Note: the PDK is modified. The flow below ran on ASAP7 with modified .lib files, in which the cells' delays, pin capacitances and power were randomly rescaled. The results are therefore not those of the original ASAP7. The other PDK files (.lef, .gds, wire RC) are unchanged.

--- src/rtl/cycle_term.sv ---
// cycle_term: bus-cycle terminator for the 68030 playground boards.
// Turns active-low chip selects into a DSACK response after a per-channel
// wait count, at a per-channel port size, and runs a bus-error watchdog
// with a sticky status flag for cycles that nobody terminates.
module cycle_term #(
  parameter int                      NCHAN       = 4,
  parameter int                      WAIT_W      = 4,
  parameter logic [NCHAN*WAIT_W-1:0] CH_WAITS    = {NCHAN{4'd0}},
  parameter logic [NCHAN*2-1:0]      CH_PORT     = {NCHAN{2'b10}},
  parameter logic [NCHAN-1:0]        CH_NEEDS_DS = {NCHAN{1'b0}},
  parameter int                      BERR_W      = 7,
  parameter int                      BERR_TMO    = 64
) (
  input  logic             CPU_CLK,
  input  logic             nRST,
  input  logic             nAS,
  input  logic             nDS,
  input  logic [NCHAN-1:0] nSEL,
  input  logic             STERM_IN,
  input  logic             BERR_CLR,
  output logic [1:0]       DSACK,
  output logic             BERR,
  output logic             BERR_FLAG,
  output logic             BUSY
);

  localparam int CH_W = (NCHAN > 1) ? $clog2(NCHAN) : 1;

  localparam logic [1:0] S_IDLE   = 2'd0;
  localparam logic [1:0] S_COUNT  = 2'd1;
  localparam logic [1:0] S_FINISH = 2'd2;

  localparam logic [WAIT_W-1:0] CNT_ONE  = WAIT_W'(1);
  localparam logic [BERR_W-1:0] WDOG_ONE = BERR_W'(1);
  localparam logic [BERR_W-1:0] TMO_M1   = BERR_W'(BERR_TMO - 1);

  logic [1:0]        r_state;
  logic [CH_W-1:0]   r_ch;
  logic [WAIT_W-1:0] r_cnt;
  logic [1:0]        r_dsack;
  logic [BERR_W-1:0] r_wdog;
  logic              r_berr_flag;

  logic [WAIT_W-1:0] w_wait_tbl [NCHAN];
  logic [1:0]        w_port_tbl [NCHAN];
  logic              w_sel_any;
  logic [CH_W-1:0]   w_sel_idx;
  logic              w_sel_gated;
  logic              w_wdog_hold;
  logic [BERR_W-1:0] w_wdog_nxt;
  logic              w_wdog_hit;

  // Unpack the per-channel parameter vectors into indexable tables.
  for (genvar g = 0; g < NCHAN; g++) begin : g_tbl
    assign w_wait_tbl[g] = CH_WAITS[g*WAIT_W +: WAIT_W];
    assign w_port_tbl[g] = CH_PORT[g*2 +: 2];
  end

  // Lowest-numbered active select wins; scanning downward leaves it last.
  always_comb begin
    // NOTE: every always_comb output gets a default first, so no path can
    // leave it unassigned and infer a latch.
    w_sel_any = 1'b0;
    w_sel_idx = '0;
    for (int i = NCHAN - 1; i >= 0; i--) begin
      if (!nSEL[i]) begin
        w_sel_any = 1'b1;
        w_sel_idx = CH_W'(i);
      end
    end
  end

  // A DS-qualified channel waits in IDLE until the data strobe arrives; the
  // next-lower select is deliberately not considered in its place.
  assign w_sel_gated = CH_NEEDS_DS[w_sel_idx] & nDS;

  // Terminator FSM: capture a select, count its wait states, hold DSACK.
  always_ff @(posedge CPU_CLK or negedge nRST) begin
    if (!nRST) begin
      // NOTE: sequential state uses non-blocking assignments so every
      // register samples pre-edge values regardless of statement order.
      r_state <= S_IDLE;
      r_ch    <= '0;
      r_cnt   <= '0;
      r_dsack <= 2'b00;
    end else begin
      case (r_state)
        S_IDLE: begin
          if (!nAS && w_sel_any && !w_sel_gated) begin
            r_ch    <= w_sel_idx;
            r_cnt   <= w_wait_tbl[w_sel_idx];
            r_state <= S_COUNT;
          end
        end
        S_COUNT: begin
          if (nAS) begin
            r_dsack <= 2'b00;
            r_state <= S_IDLE;
          end else if (r_cnt != '0) begin
            r_cnt <= r_cnt - CNT_ONE;
          end else begin
            // Port 00 lands here with DSACK still 00: only BERR ends it.
            r_dsack <= w_port_tbl[r_ch];
            r_state <= S_FINISH;
          end
        end
        S_FINISH: begin
          if (nAS) begin
            r_dsack <= 2'b00;
            r_state <= S_IDLE;
          end
        end
        default: begin
          r_dsack <= 2'b00;
          r_state <= S_IDLE;
        end
      endcase
    end
  end

  // The watchdog pauses while a real acknowledge is being held or while a
  // synchronous (STERM) cycle is in progress. A FINISH with port 00 carries
  // no acknowledge, so it keeps counting and eventually raises BERR.
  assign w_wdog_hold = ((r_state == S_FINISH) && (r_dsack != 2'b00)) | STERM_IN;

  // Next watchdog value: clear between cycles, saturate at the timeout.
  always_comb begin
    w_wdog_nxt = r_wdog;
    if (nAS) begin
      w_wdog_nxt = '0;
    end else if (!w_wdog_hold && (r_wdog != TMO_M1)) begin
      w_wdog_nxt = r_wdog + WDOG_ONE;
    end
  end

  assign w_wdog_hit = (w_wdog_nxt == TMO_M1) && (r_wdog != TMO_M1);

  // Watchdog counter and sticky timeout flag; a new timeout beats a clear.
  always_ff @(posedge CPU_CLK or negedge nRST) begin
    if (!nRST) begin
      r_wdog      <= '0;
      r_berr_flag <= 1'b0;
    end else begin
      r_wdog <= w_wdog_nxt;
      if (w_wdog_hit) begin
        r_berr_flag <= 1'b1;
      end else if (BERR_CLR) begin
        r_berr_flag <= 1'b0;
      end
    end
  end

  // Strobe-qualified outputs drop the moment /AS negates.
  assign DSACK     = r_dsack & {2{~nAS}};
  assign BERR      = (r_wdog == TMO_M1) & ~nAS;
  assign BERR_FLAG = r_berr_flag;
  assign BUSY      = (r_state != S_IDLE);

endmodule

--- config.mk ---
export PLATFORM = asap7
export DESIGN_NAME = cycle_term
export DESIGN_NICKNAME = d
export VERILOG_FILES = /design/src/rtl/cycle_term.sv
export SDC_FILE = /design/constraint.sdc
export NUM_CORES = 1
export LEC_CHECK = 0
export ABC_AREA = 1
export BC_NLDM_LIB_FILES = /design/modified/asap7sc7p5t_AO_RVT_FF_nldm_211120.lib /design/modified/asap7sc7p5t_INVBUF_RVT_FF_nldm_220122.lib /design/modified/asap7sc7p5t_OA_RVT_FF_nldm_211120.lib /design/modified/asap7sc7p5t_SIMPLE_RVT_FF_nldm_211120.lib /design/modified/asap7sc7p5t_SEQ_RVT_FF_nldm_220123.lib
export CORE_MARGIN = 2
export CORE_UTILIZATION = 61
export CORNER = BC
export DETAILED_ROUTE_END_ITERATION = 8
export DONT_BUFFER_PORTS = 1
export GPL_TIMING_DRIVEN = 0
export PLACE_DENSITY = 0.85
export SLEW_MARGIN = 40
export SYNTH_ARGS = -nofsm -noshare
export SYNTH_HDL_FRONTEND = slang
export SYNTH_SLANG_ARGS = --single-unit
--- constraint.sdc ---
# times in ps, capacitances in fF
create_clock -name CPU_CLK -period 200 [get_ports CPU_CLK]
set_input_delay 20 -clock CPU_CLK [delete_from_list [all_inputs] [get_ports CPU_CLK]]
set_output_delay 20 -clock CPU_CLK [all_outputs]
set_load 2 [all_outputs]
--- asap7_excerpts/config.mk ---
# Excerpt of asap7/config.mk
# A value set with ?= is a default, which the design's own settings replace.
export DONT_USE_CELLS          = *x1p*_ASAP7* *xp*_ASAP7*
export DONT_USE_CELLS          += SDF* ICG*
export MIN_ROUTING_LAYER       ?= M2
export MIN_CLK_ROUTING_LAYER   ?= M4
export MAX_ROUTING_LAYER       ?= M7
--- asap7_excerpts/tech.lef ---
# Excerpt of asap7/lef/asap7_tech_1x_201209.lef
LAYER M1
  TYPE ROUTING ;
  DIRECTION VERTICAL ;
  PITCH 0.036 ;
  WIDTH 0.018 ;
END M1
LAYER M2
  TYPE ROUTING ;
  DIRECTION HORIZONTAL ;
  WIDTH 0.018 ;
  PITCH 0.045 0.036 ;
END M2
LAYER M3
  TYPE ROUTING ;
  DIRECTION VERTICAL ;
  PITCH 0.036 ;
  WIDTH 0.018 ;
END M3
LAYER M4
  TYPE ROUTING ;
  DIRECTION HORIZONTAL ;
  PITCH 0.048 ;
  WIDTH 0.024 ;
END M4
LAYER M5
  TYPE ROUTING ;
  DIRECTION VERTICAL ;
  PITCH 0.048 ;
  WIDTH 0.024 ;
END M5
LAYER M6
  TYPE ROUTING ;
  DIRECTION HORIZONTAL ;
  PITCH 0.064 ;
  WIDTH 0.032 ;
END M6
LAYER M7
  TYPE ROUTING ;
  DIRECTION VERTICAL ;
  PITCH 0.064 ;
  WIDTH 0.032 ;
  TYPE ROUTING ;
  DIRECTION VERTICAL ;
END M7
# Excerpt of asap7/lef/asap7sc7p5t_28_R_1x_220121a.lef
SITE asap7sc7p5t
  CLASS CORE ;
  SIZE 0.054 BY 0.270 ;
END asap7sc7p5t
--- asap7_excerpts/setRC.tcl ---
# Excerpt of asap7/setRC.tcl
# kohm/um and fF/um, for estimates until the routed wires are extracted.
set_layer_rc -layer M2 -resistance 4.62311E-02 -capacitance 1.84542E-01
set_layer_rc -layer M3 -resistance 3.63251E-02 -capacitance 1.53955E-01
set_layer_rc -layer M4 -resistance 2.03083E-02 -capacitance 1.89434E-01
set_layer_rc -layer M5 -resistance 1.93005E-02 -capacitance 1.71593E-01
set_layer_rc -layer M6 -resistance 1.18619E-02 -capacitance 1.76146E-01
set_layer_rc -layer M7 -resistance 1.25311E-02 -capacitance 1.47030E-01
set_wire_rc -signal -resistance 3.23151E-02 -capacitance 1.73323E-01
set_wire_rc -clock -resistance 5.13971E-02 -capacitance 1.44549E-01
--- asap7_excerpts/modified/cells.lib ---
/* modified .lib: these are not the original PDK's values */
/* An excerpt, not the whole library; the values are the modified ones that the flow read. It holds,
   for a selection of cell families, the type with the most instances after synthesis. It also
   covers part of the worst setup path after synthesis. Some of that path's arcs have their delay
   table, with only the index points near the path's slews and loads. Further tables are examples,
   with their first few index points only. All files have the units and conditions of the first.
   Other cells, attributes and tables are omitted. */
/* /design/modified/asap7sc7p5t_AO_RVT_FF_nldm_211120.lib (modified) */
library (asap7sc7p5t_AO_RVT_FF_nldm_211120) {
  delay_model : table_lookup;
  capacitive_load_unit (1,ff);
  leakage_power_unit : "1pW";
  time_unit : "1ps";
  voltage_unit : "1V";
  nom_voltage : 0.77;
  lu_table_template (delay_template_7x7_x1) {
    variable_1 : input_net_transition;
    variable_2 : total_output_net_capacitance;
  }
  cell (AOI21x1_ASAP7_75t_R) {
    area : 0.11664;
    leakage_power () {
      value : 67.8658;
    }
    pin (Y) {
      direction : output;
      function : "(!A1 * !B) + (!A2 * !B)";
      timing () {
        related_pin : "A1";
        timing_sense : negative_unate;
        timing_type : combinational;
        cell_rise (delay_template_7x7_x1) {
          index_1 ("5, 10, 20");
          index_2 ("0.36, 0.72, 1.44");
          values ( \
            "6.86336, 8.05503, 10.3256", \
            "7.9446, 9.26937, 11.5792", \
            "9.42392, 10.9493, 13.6727" \
          );
        }
      }
    }
    pin (A1) {
      direction : input;
      capacitance : 1.35137;
      rise_capacitance : 1.33338;
      fall_capacitance : 1.35137;
    }
    pin (A2) {
      direction : input;
      capacitance : 1.18785;
      rise_capacitance : 1.18684;
      fall_capacitance : 1.18785;
    }
    pin (B) {
      direction : input;
      capacitance : 1.35337;
      rise_capacitance : 1.35337;
      fall_capacitance : 1.35065;
    }
  }
}
/* /design/modified/asap7sc7p5t_INVBUF_RVT_FF_nldm_220122.lib (modified) */
library (asap7sc7p5t_INVBUF_RVT_FF_nldm_211120) {
  lu_table_template (delay_template_7x7_x1) {
    variable_1 : input_net_transition;
    variable_2 : total_output_net_capacitance;
  }
  cell (BUFx4f_ASAP7_75t_R) {
    area : 0.11664;
    leakage_power () {
      value : 229.623;
    }
    pin (Y) {
      direction : output;
      function : "A";
      timing () {
        related_pin : "A";
        timing_sense : positive_unate;
        timing_type : combinational;
        cell_rise (delay_template_7x7_x1) {
          index_1 ("5, 10, 20");
          index_2 ("2.88, 5.76, 11.52");
          values ( \
            "13.2065, 15.7026, 20.073", \
            "14.8471, 17.303, 21.7055", \
            "17.6694, 20.1321, 24.5152" \
          );
        }
      }
    }
    pin (A) {
      direction : input;
      capacitance : 0.937357;
      rise_capacitance : 0.937357;
      fall_capacitance : 0.936875;
    }
  }
  cell (INVx1_ASAP7_75t_R) {
    area : 0.04374;
    leakage_power () {
      value : 44.0319;
    }
    pin (Y) {
      direction : output;
      function : "!A";
      timing () {
        related_pin : "A";
        timing_sense : negative_unate;
        timing_type : combinational;
        cell_rise (delay_template_7x7_x1) {
          index_1 ("5, 10");
          index_2 ("0.72, 1.44, 2.88");
          values ( \
            "4.7877, 6.60815, 10.1729", \
            "6.15016, 8.15834, 11.707" \
          );
        }
      }
    }
    pin (A) {
      direction : input;
      capacitance : 0.711065;
      rise_capacitance : 0.711025;
      fall_capacitance : 0.711065;
    }
  }
}
/* /design/modified/asap7sc7p5t_OA_RVT_FF_nldm_211120.lib (modified) */
library (asap7sc7p5t_OA_RVT_FF_nldm_211120) {
  lu_table_template (delay_template_7x7_x1) {
    variable_1 : input_net_transition;
    variable_2 : total_output_net_capacitance;
  }
  power_lut_template (power_template_7x7_x1) {
    variable_1 : input_transition_time;
    variable_2 : total_output_net_capacitance;
  }
  cell (OAI21x1_ASAP7_75t_R) {
    area : 0.11664;
    leakage_power () {
      value : 139.193;
    }
    pin (Y) {
      direction : output;
      function : "(!A1 * !A2) + (!B)";
      timing () {
        related_pin : "A2";
        timing_sense : negative_unate;
        timing_type : combinational;
        cell_rise (delay_template_7x7_x1) {
          index_1 ("5, 10");
          index_2 ("0.72, 1.44");
          values ( \
            "6.55534, 8.17034", \
            "7.56537, 9.20329" \
          );
        }
      }
      internal_power () {
        related_pin : "B";
        when : "(!A1 * A2)";
        rise_power (power_template_7x7_x1) {
          index_1 ("5, 10");
          index_2 ("0.72, 1.44");
          values ( \
            "0.488681, 0.49813", \
            "0.47736, 0.483062" \
          );
        }
      }
    }
    pin (A1) {
      direction : input;
      capacitance : 1.11529;
      rise_capacitance : 1.11529;
      fall_capacitance : 1.10243;
    }
    pin (A2) {
      direction : input;
      capacitance : 0.971028;
      rise_capacitance : 0.969849;
      fall_capacitance : 0.971028;
    }
    pin (B) {
      direction : input;
      capacitance : 1.241;
      rise_capacitance : 1.24044;
      fall_capacitance : 1.241;
    }
  }
}
/* /design/modified/asap7sc7p5t_SIMPLE_RVT_FF_nldm_211120.lib (modified) */
library (asap7sc7p5t_SIMPLE_RVT_FF_nldm_250407) {
  lu_table_template (delay_template_7x7) {
    variable_1 : input_net_transition;
    variable_2 : total_output_net_capacitance;
  }
  power_lut_template (power_template_7x7) {
    variable_1 : input_transition_time;
    variable_2 : total_output_net_capacitance;
  }
  cell (AND3x1_ASAP7_75t_R) {
    area : 0.08748;
    cell_leakage_power : 88.3408;
    leakage_power () {
      value : 88.3408;
    }
    pin (Y) {
      direction : output;
      function : "(A * B * C)";
      timing () {
        related_pin : "A";
        timing_sense : positive_unate;
        timing_type : combinational;
        cell_rise (delay_template_7x7) {
          index_1 ("5, 10");
          index_2 ("0.72, 1.44");
          values ( \
            "19.2413, 22.3685", \
            "20.7752, 23.885" \
          );
        }
      }
    }
    pin (A) {
      direction : input;
      capacitance : 0.738254;
      rise_capacitance : 0.737237;
      fall_capacitance : 0.738254;
    }
    pin (B) {
      direction : input;
      capacitance : 0.692065;
      rise_capacitance : 0.692065;
      fall_capacitance : 0.679442;
    }
    pin (C) {
      direction : input;
      capacitance : 0.729321;
      rise_capacitance : 0.729321;
      fall_capacitance : 0.71583;
    }
  }
  cell (NAND2x1_ASAP7_75t_R) {
    area : 0.08748;
    cell_leakage_power : 72.2926;
    leakage_power () {
      value : 72.2926;
    }
    pin (Y) {
      direction : output;
      function : "(!A) + (!B)";
      timing () {
        related_pin : "B";
        timing_sense : negative_unate;
        timing_type : combinational;
        cell_fall (delay_template_7x7) {
          index_1 ("5, 10");
          index_2 ("0.72, 1.44");
          values ( \
            "6.34952, 8.26205", \
            "7.76825, 10.0586" \
          );
        }
      }
      internal_power () {
        related_pin : "B";
        rise_power (power_template_7x7) {
          index_1 ("5, 10, 20");
          index_2 ("0.72, 1.44");
          values ( \
            "0.246042, 0.269004", \
            "0.224405, 0.244327", \
            "0.216756, 0.228674" \
          );
        }
      }
    }
    pin (A) {
      direction : input;
      capacitance : 0.787655;
      rise_capacitance : 0.787655;
      fall_capacitance : 0.763076;
    }
    pin (B) {
      direction : input;
      capacitance : 0.788801;
      rise_capacitance : 0.787626;
      fall_capacitance : 0.788801;
    }
  }
  cell (NOR2x1_ASAP7_75t_R) {
    area : 0.08748;
    cell_leakage_power : 56.8824;
    leakage_power () {
      value : 56.8824;
    }
    pin (Y) {
      direction : output;
      function : "(!A * !B)";
      timing () {
        related_pin : "A";
        timing_sense : negative_unate;
        timing_type : combinational;
        cell_rise (delay_template_7x7) {
          index_1 ("5, 10");
          index_2 ("0.72, 1.44, 2.88");
          values ( \
            "9.33562, 11.9348, 17.0185", \
            "11.0125, 13.6947, 18.8038" \
          );
        }
      }
    }
    pin (A) {
      direction : input;
      capacitance : 1.10033;
      rise_capacitance : 1.06328;
      fall_capacitance : 1.10033;
    }
    pin (B) {
      direction : input;
      capacitance : 1.11523;
      rise_capacitance : 1.11523;
      fall_capacitance : 1.11325;
    }
  }
  cell (OR2x2_ASAP7_75t_R) {
    area : 0.08748;
    cell_leakage_power : 159.131;
    leakage_power () {
      value : 159.131;
    }
    pin (Y) {
      direction : output;
      function : "(A) + (B)";
    }
    pin (A) {
      direction : input;
      capacitance : 0.585601;
      rise_capacitance : 0.572741;
      fall_capacitance : 0.585601;
    }
    pin (B) {
      direction : input;
      capacitance : 0.583483;
      rise_capacitance : 0.583483;
      fall_capacitance : 0.5829;
    }
  }
  cell (OR3x1_ASAP7_75t_R) {
    area : 0.08748;
    pin (Y) {
      direction : output;
      function : "(A) + (B) + (C)";
      timing () {
        related_pin : "A";
        timing_sense : positive_unate;
        timing_type : combinational;
        cell_fall (delay_template_7x7) {
          index_1 ("10, 20");
          index_2 ("0.72, 1.44");
          values ( \
            "15.5768, 17.6462", \
            "17.884, 19.9517" \
          );
        }
      }
    }
    pin (A) {
      direction : input;
      capacitance : 0.666769;
      rise_capacitance : 0.666769;
      fall_capacitance : 0.665516;
    }
    pin (B) {
      direction : input;
      capacitance : 0.625451;
      rise_capacitance : 0.613489;
      fall_capacitance : 0.625451;
    }
    pin (C) {
      direction : input;
      capacitance : 0.659193;
      rise_capacitance : 0.645826;
      fall_capacitance : 0.659193;
    }
  }
  cell (OR4x2_ASAP7_75t_R) {
    area : 0.11664;
    pin (Y) {
      direction : output;
      function : "(A) + (B) + (C) + (D)";
      timing () {
        related_pin : "A";
        timing_sense : positive_unate;
        timing_type : combinational;
        cell_fall (delay_template_7x7) {
          index_1 ("20, 40");
          index_2 ("2.88, 5.76");
          values ( \
            "28.2061, 32.4569", \
            "32.769, 36.9886" \
          );
        }
      }
    }
    pin (A) {
      direction : input;
      capacitance : 0.670092;
      rise_capacitance : 0.670092;
      fall_capacitance : 0.668921;
    }
    pin (B) {
      direction : input;
      capacitance : 0.626249;
      rise_capacitance : 0.614318;
      fall_capacitance : 0.626249;
    }
    pin (C) {
      direction : input;
      capacitance : 0.623917;
      rise_capacitance : 0.611477;
      fall_capacitance : 0.623917;
    }
    pin (D) {
      direction : input;
      capacitance : 0.642309;
      rise_capacitance : 0.628333;
      fall_capacitance : 0.642309;
    }
  }
  cell (TIEHIx1_ASAP7_75t_R) {
    area : 0.04374;
    cell_leakage_power : 1.11565;
    leakage_power () {
      value : 1.11565;
    }
    pin (H) {
      direction : output;
      function : "1";
    }
  }
  cell (XOR2x2_ASAP7_75t_R) {
    area : 0.16038;
    cell_leakage_power : 236.58;
    leakage_power () {
      value : 236.58;
    }
    pin (Y) {
      direction : output;
      function : "(A * !B) + (!A * B)";
      timing () {
        related_pin : "A";
        timing_sense : non_unate;
        timing_type : combinational;
        cell_rise (delay_template_7x7) {
          index_1 ("40, 80");
          index_2 ("1.44, 2.88, 5.76");
          values ( \
            "24.4831, 26.5208, 30.0011", \
            "28.8694, 30.9126, 34.3935" \
          );
        }
      }
    }
    pin (A) {
      direction : input;
      capacitance : 0.965951;
      rise_capacitance : 0.891157;
      fall_capacitance : 0.965951;
    }
    pin (B) {
      direction : input;
      capacitance : 1.04929;
      rise_capacitance : 1.04929;
      fall_capacitance : 1.04294;
    }
  }
}
/* /design/modified/asap7sc7p5t_SEQ_RVT_FF_nldm_220123.lib (modified) */
library (asap7sc7p5t_SEQ_RVT_FF_nldm_220123) {
  lu_table_template (delay_template_7x7) {
    variable_1 : input_net_transition;
    variable_2 : total_output_net_capacitance;
  }
  power_lut_template (passive_power_template_7x1) {
    variable_1 : input_transition_time;
  }
  cell (DFFASRHQNx1_ASAP7_75t_R) {
    area : 0.37908;
    leakage_power () {
      value : 146.817;
    }
    pin (QN) {
      direction : output;
      function : "IQN";
      timing () {
        related_pin : "CLK";
        timing_sense : non_unate;
        timing_type : rising_edge;
        cell_fall (delay_template_7x7) {
          index_1 ("5, 10");
          index_2 ("2.88, 5.76, 11.52");
          values ( \
            "53.3025, 64.2845, 81.9953", \
            "55.0557, 66.0344, 83.7445" \
          );
        }
      }
    }
    pin (CLK) {
      direction : input;
      capacitance : 0.382396;
      rise_capacitance : 0.382396;
      fall_capacitance : 0.382248;
      internal_power () {
        when : "(!D * !RESETN * !SETN * !QN)";
        rise_power (passive_power_template_7x1) {
          index_1 ("5, 10, 20");
          values ( \
            "0.35457, 0.34944, 0.34447" \
          );
        }
      }
    }
    pin (D) {
      direction : input;
      capacitance : 0.473806;
      rise_capacitance : 0.473806;
      fall_capacitance : 0.471588;
    }
    pin (RESETN) {
      direction : input;
      capacitance : 0.610211;
      rise_capacitance : 0.610211;
      fall_capacitance : 0.60823;
    }
    pin (SETN) {
      direction : input;
      capacitance : 0.88499;
      rise_capacitance : 0.883204;
      fall_capacitance : 0.88499;
    }
    ff (IQN,IQNN) {
      clear : "!SETN";
      clocked_on : "CLK";
      next_state : "!D";
      preset : "!RESETN";
    }
  }
}
The following results are with the modified .lib, not the original.
The excerpt's cells in the synthesized netlist
{"cell_type": "INVx1", "count": 23, "total_area_um2": 1.006}
{"cell_type": "OAI21x1", "count": 17, "total_area_um2": 1.983}
{"cell_type": "DFFASRHQNx1", "count": 15, "total_area_um2": 5.686}
{"cell_type": "NAND2x1", "count": 14, "total_area_um2": 1.225}
{"cell_type": "NOR2x1", "count": 6, "total_area_um2": 0.525}
{"cell_type": "OR2x2", "count": 6, "total_area_um2": 0.525}
{"cell_type": "XOR2x2", "count": 4, "total_area_um2": 0.642}
{"cell_type": "OR4x2", "count": 3, "total_area_um2": 0.350}
{"cell_type": "AND3x1", "count": 3, "total_area_um2": 0.262}
{"cell_type": "AOI21x1", "count": 2, "total_area_um2": 0.233}
{"cell_type": "BUFx4f", "count": 1, "total_area_um2": 0.117}
{"cell_type": "OR3x1", "count": 1, "total_area_um2": 0.087}
{"cell_type": "TIEHIx1", "count": 1, "total_area_um2": 0.044}
{"cell_type": "types not in the excerpt (8)", "count": 15, "total_area_um2": 1.414}
{"cell_type": "all cells", "count": 111, "total_area_um2": 14.099}

Worst setup path after synthesis, arc by arc
OpenSTA, ideal clock, no wires.
{"block": "synth_path_start", "path_kind": "register to register", "launch_clk_at_ps": 0.0}
{"cell_type": "DFFASRHQNx1", "pins": "CLK->QN", "edges": "rise->fall", "in_slew_ps": 0.0, "fanout": 5, "load_cap_fF": 4.03, "cell_delay_ps": 55.9}
{"cell_type": "OR4x2", "pins": "A->Y", "edges": "fall->fall", "in_slew_ps": 36.8, "fanout": 6, "load_cap_fF": 5.43, "cell_delay_ps": 35.8}
{"cell_type": "OAI21x1", "pins": "A1->Y", "edges": "fall->rise", "in_slew_ps": 18.4, "fanout": 9, "load_cap_fF": 7.74, "cell_delay_ps": 25.6}
{"cell_type": "XOR2x2", "pins": "A->Y", "edges": "rise->rise", "in_slew_ps": 43.4, "fanout": 1, "load_cap_fF": 0.79, "cell_delay_ps": 23.9}
{"cell_type": "NAND2x1", "pins": "B->Y", "edges": "rise->fall", "in_slew_ps": 5.9, "fanout": 2, "load_cap_fF": 1.38, "cell_delay_ps": 8.4}
{"cell_type": "OR3x1", "pins": "A->Y", "edges": "fall->fall", "in_slew_ps": 13.6, "fanout": 1, "load_cap_fF": 0.97, "cell_delay_ps": 17.1}
{"cell_type": "OAI21x1", "pins": "A2->Y", "edges": "fall->rise", "in_slew_ps": 8.0, "fanout": 1, "load_cap_fF": 0.47, "cell_delay_ps": 6.6}
{"block": "synth_capture", "arrival_time_ps": 173.4, "required_time_ps": 183.1, "path_slack_ps": 9.7}

The following results are with the modified .lib, not the original.
==> impl_summary.log <==
INFO  metric power.combinational.fraction = roughly 46%
INFO  metric timing.final.setup_violations = 0
INFO  metric dpl_worst_slack = -1.75 ps
INFO  metric post_route_cells_drive_above_1_share = between 20% and 30%
INFO  metric tritoncts_clock_tree = done
INFO  metric yosys.area.top_type_share = approximately two fifths
INFO  metric pwr-share-clk = 15.0%
INFO  metric synthesized_cell_area = between 10 and 15 um2
INFO  metric critical-path-max-stage-delay = between 50 and 60 ps
INFO  metric drc = 0
INFO  metric dieHeight = 8.81 um
INFO  metric yosys_most_used_dff = DFFASRHQNx1_ASAP7_75t_R
INFO  metric cells_traversed_along_the_worst_timing_path = OR4x2 > OAI21x1 > XOR2x2 > NAND2x1 > OR3x1 > OAI21x1
INFO  metric cp-start-kind = flip-flop
INFO  metric syn2layout_area_growth = 20.6%
INFO  metric globalRoutem3Util = 8.11%
INFO  metric grtUsagem4 = 1.11%
INFO  metric width_of_the_die = a little under 9 um
INFO  metric final.setup_skew = about 1.4 ps
INFO  metric global_route.usage.m2 = 8.29%
INFO  metric clockRootBuffer = BUFx2_ASAP7_75t_R
INFO  metric final-seq-area = 5.69 um2
INFO  metric hold_slack = roughly 1.2 ps
INFO  metric 1st_iter_drt_viols = 14
INFO  metric switching_share = 41.7%
INFO  metric synth_most_common_cell = INVx1_ASAP7_75t_R
INFO  metric end_kind = flip-flop
INFO  metric gp_congestion = just under 0.5
INFO  metric crit_start = r_wdog[1]
INFO  metric syn_avg_cell_area = roughly 0.13 um2
INFO  metric peakVddDrop = 12.9 mV
INFO  metric crit-reg2reg-launch = r_wdog[1]
INFO  metric netlist.top_cell.by_area = DFFASRHQNx1_ASAP7_75t_R
INFO  metric h_tree_level_count = 1
INFO  metric grt_busiest_layer = M2
INFO  metric critical_path.most_common_cell = OAI21x1_ASAP7_75t_R
INFO  metric ys_types = 21
INFO  metric p_seq_share = between 30 and 40%
INFO  metric path_buf_inv = 0
INFO  metric worst_slew_pin_tran = around 46 ps
INFO  metric total_switching_power = 0.160 mW
INFO  metric grt_max_degree = 16
INFO  metric rows = 17
INFO  metric path_delay_family = simple AND/OR/NAND/NOR gates
INFO  metric final_core_util = 77.9%
INFO  metric final_hold_viol_count = 0
INFO  metric post-route-worst-setup-slack = 7.36 ps
INFO  metric layout.cell_area.non_filler = 17.0 um2
INFO  metric crit_fanout = 7
INFO  metric synthTopCellsByArea = DFFASRHQNx1_ASAP7_75t_R (40%), OAI21x1_ASAP7_75t_R (14%), NAND2x1_ASAP7_75t_R (8.7%)
INFO  metric post_synth_inst_count = 111
INFO  metric grt_setup_unrepaired = false
INFO  metric cts-root-to-sink-buffers = 2
INFO  metric inserted_clock_buffers = 3
INFO  metric antennaDiodeCount = 0
INFO  metric routed_wl = 243 um
INFO  metric status = completed
INFO  metric die_area = between 70 and 80 um2
INFO  metric ys_async_sr_fraction = 100%
INFO  metric maxSlewViolCount = 0
INFO  metric max_cap_viol_count = 0
INFO  metric synth.yosys.seq_area_share = 40.3%
INFO  metric port_buffers = 0
INFO  metric worst_path_max_delay_cell = DFFASRHQNx1_ASAP7_75t_R
INFO  metric wl_cell = 1.39 um
INFO  metric timing.slew.headroom = 85.5%
INFO  metric routed_via_density = about 5.5
INFO  metric nFillCells = 116
INFO  metric vias = 971
INFO  metric cp.required = about 220 ps
INFO  metric via_count_of_the_first_global_routing_pass = 971
INFO  metric gr-usage-all-layers = between 3 and 4%
INFO  metric power_density = about 23000 nW/um2
INFO  metric first_pass_iteration_count_of_the_detailed_router = 3
INFO  metric core_area = about 22 um2
INFO  metric post-layout-total-power = 0.385 mW
INFO  metric final_net_count = 152
INFO  metric synth_cell_count_leaders = INVx1_ASAP7_75t_R (23), OAI21x1_ASAP7_75t_R (17), DFFASRHQNx1_ASAP7_75t_R (15), NAND2x1_ASAP7_75t_R (14)
INFO  metric yosysWarningCount = 1
INFO  metric clk_latency = 32 ps
INFO  metric power_leakage = 10.3 nW
INFO  metric critPathKind = flip-flop to flip-flop
INFO  metric initial_utilization = 64.6%
INFO  metric post_dp_cell_area = about 16 um2
INFO  metric grt_overflow_total = 0
INFO  metric numClockSinks = 15
INFO  metric worst_hold_startpoint = nAS
INFO  metric grt_first_pass_wirelength = 413 um
INFO  metric multi_input_gate_area = around 7 um2
INFO  metric ys_seq_elements = 15
INFO  metric power_report.internal_total = 0.225 mW
INFO  metric final.period_utilization = 96.3%
INFO  metric antenna_left = 0
INFO  metric worst_hold_path_type = input port to flip-flop
INFO  metric arrival = between 200 and 250 ps
INFO  metric top_level_ports = 15
INFO  metric period_needed = 193 ps
INFO  metric achievable-frequency = 5.19 GHz
INFO  metric detailedPlacementHpwl = ~180 um
INFO  metric worst_setup_hold_path_clk_slew = between 15 and 20 ps
[tightest hold or removal path, cell delays in order]
cell and delay (ps):
BUFx4f_ASAP7_75t_R 14, OR4x1_ASAP7_75t_R 10, OAI21x1_ASAP7_75t_R 4
[layout by cell type (no fill, tap or decap), types with 3 or more instances in the layout]
| master | netlist | layout |
|---|---|---|
| INVx1_ASAP7_75t_R | 23 | 22 |
| OAI21x1_ASAP7_75t_R | 17 | 18 |
| DFFASRHQNx1_ASAP7_75t_R | 15 | 15 |
| TIEHIx1_ASAP7_75t_R | 1 | 15 |
| NAND2x1_ASAP7_75t_R | 14 | 14 |
| BUFx2_ASAP7_75t_R | 1 | 11 |
| OR2x2_ASAP7_75t_R | 6 | 6 |
| NOR2x1_ASAP7_75t_R | 6 | 6 |
| BUFx3_ASAP7_75t_R | 0 | 5 |
| XOR2x2_ASAP7_75t_R | 4 | 4 |
| INVx2_ASAP7_75t_R | 2 | 3 |
| OR4x2_ASAP7_75t_R | 3 | 3 |
| NAND2x2_ASAP7_75t_R | 3 | 3 |
| OR4x1_ASAP7_75t_R | 3 | 3 |
| AND3x1_ASAP7_75t_R | 3 | 3 |
[routing by layer]
metal	vias up	part of all wire [%]	wire [um]
M4	15	6.6	16
M3	45	52	126
M1	386	-	-
M7	-	0	0
M2	525	35	85
M5	0	6.2	15
M6	0	0	0
[power groups by stage]
stage | Sequential, mW | Combinational, mW | Clock [mW]
floorplan | 0.150 | 0.146 | 0
global placement | 0.152 | 0.155 | 0
detailed placement | 0.153 | 0.158 | 0
CTS | 0.149 | 0.166 | 0.0580
global route | 0.150 | 0.188 | 0.0630
finish | 0.149 | 0.179 | 0.0579
[state kept, by name, summed over array words and instances (netlist names)]
name	flops
r_cnt	4
r_wdog	7
r_state	2
BERR_FLAG	1
r_dsack	1
[kinds of logic (layout without fill, tap and decap cells)]
group                     count (synthesis)  count (layout)  synth area share, %
AOI/OAI and AO/OA                        22              23                 17.8
xor gates and xnor gates                  4               4                 4.55
buffers and inverters                    29              44                 10.3
DFF                                      15              15                 40.3
other                                     2              16                0.620
and+or+nand+nor                          39              39                 26.4
[area by class of cell]
| type | instances | area share (%) |
|---|---|---|
| Tie cell | 16 | 4.12 |
| Timing Repair Buffer | 11 | 5.15 |
| Clock buffer | 4 | 1.72 |
| Inverter | 27 | 7.55 |
| Multi-Input combinational cell | 66 | 41.1 |
| Buffer | 2 | 1.11 |
| Tap cell | 34 | 5.83 |
| Sequential cell | 15 | 33.4 |
[path summary, 6_finish.rpt]
| kind | endpoint | slack [ps] | depth (start not counted) |
|---|---|---|---|
| max in group asynchronous | r_cnt[3] | 178 | 3 |
| min in group asynchronous | r_wdog[6] | 11 | 3 |
| setup / recovery | BERR_FLAG | 7 | 6 |
| setup reg to reg | BERR_FLAG | 7 | 6 |
| hold / removal | r_cnt[1] | 1 | 3 |
| hold reg to reg | r_cnt[2] | 45 | 1 |
[repair_timing]
action                                  CTS  global route
resized for setup                         0             1
endpoints found under the hold margin    17             0
endpoints found under the setup margin    1             1
pin swaps                                 0             1
setup buffers                             2             3
hold buffers                              6             0
gates cloned                              0             1
[metrics by stage]
stage | instances | TNS, ps
6_report | 175 | 0
4_1_cts | 171 | 0
5_1_grt | 175 | 0
3_5_place_dp | 159 | -1.75
2_1_floorplan | 125 | 0
3_3_place_gp | 159 | 0
Power figures use the tool's default switching activity.
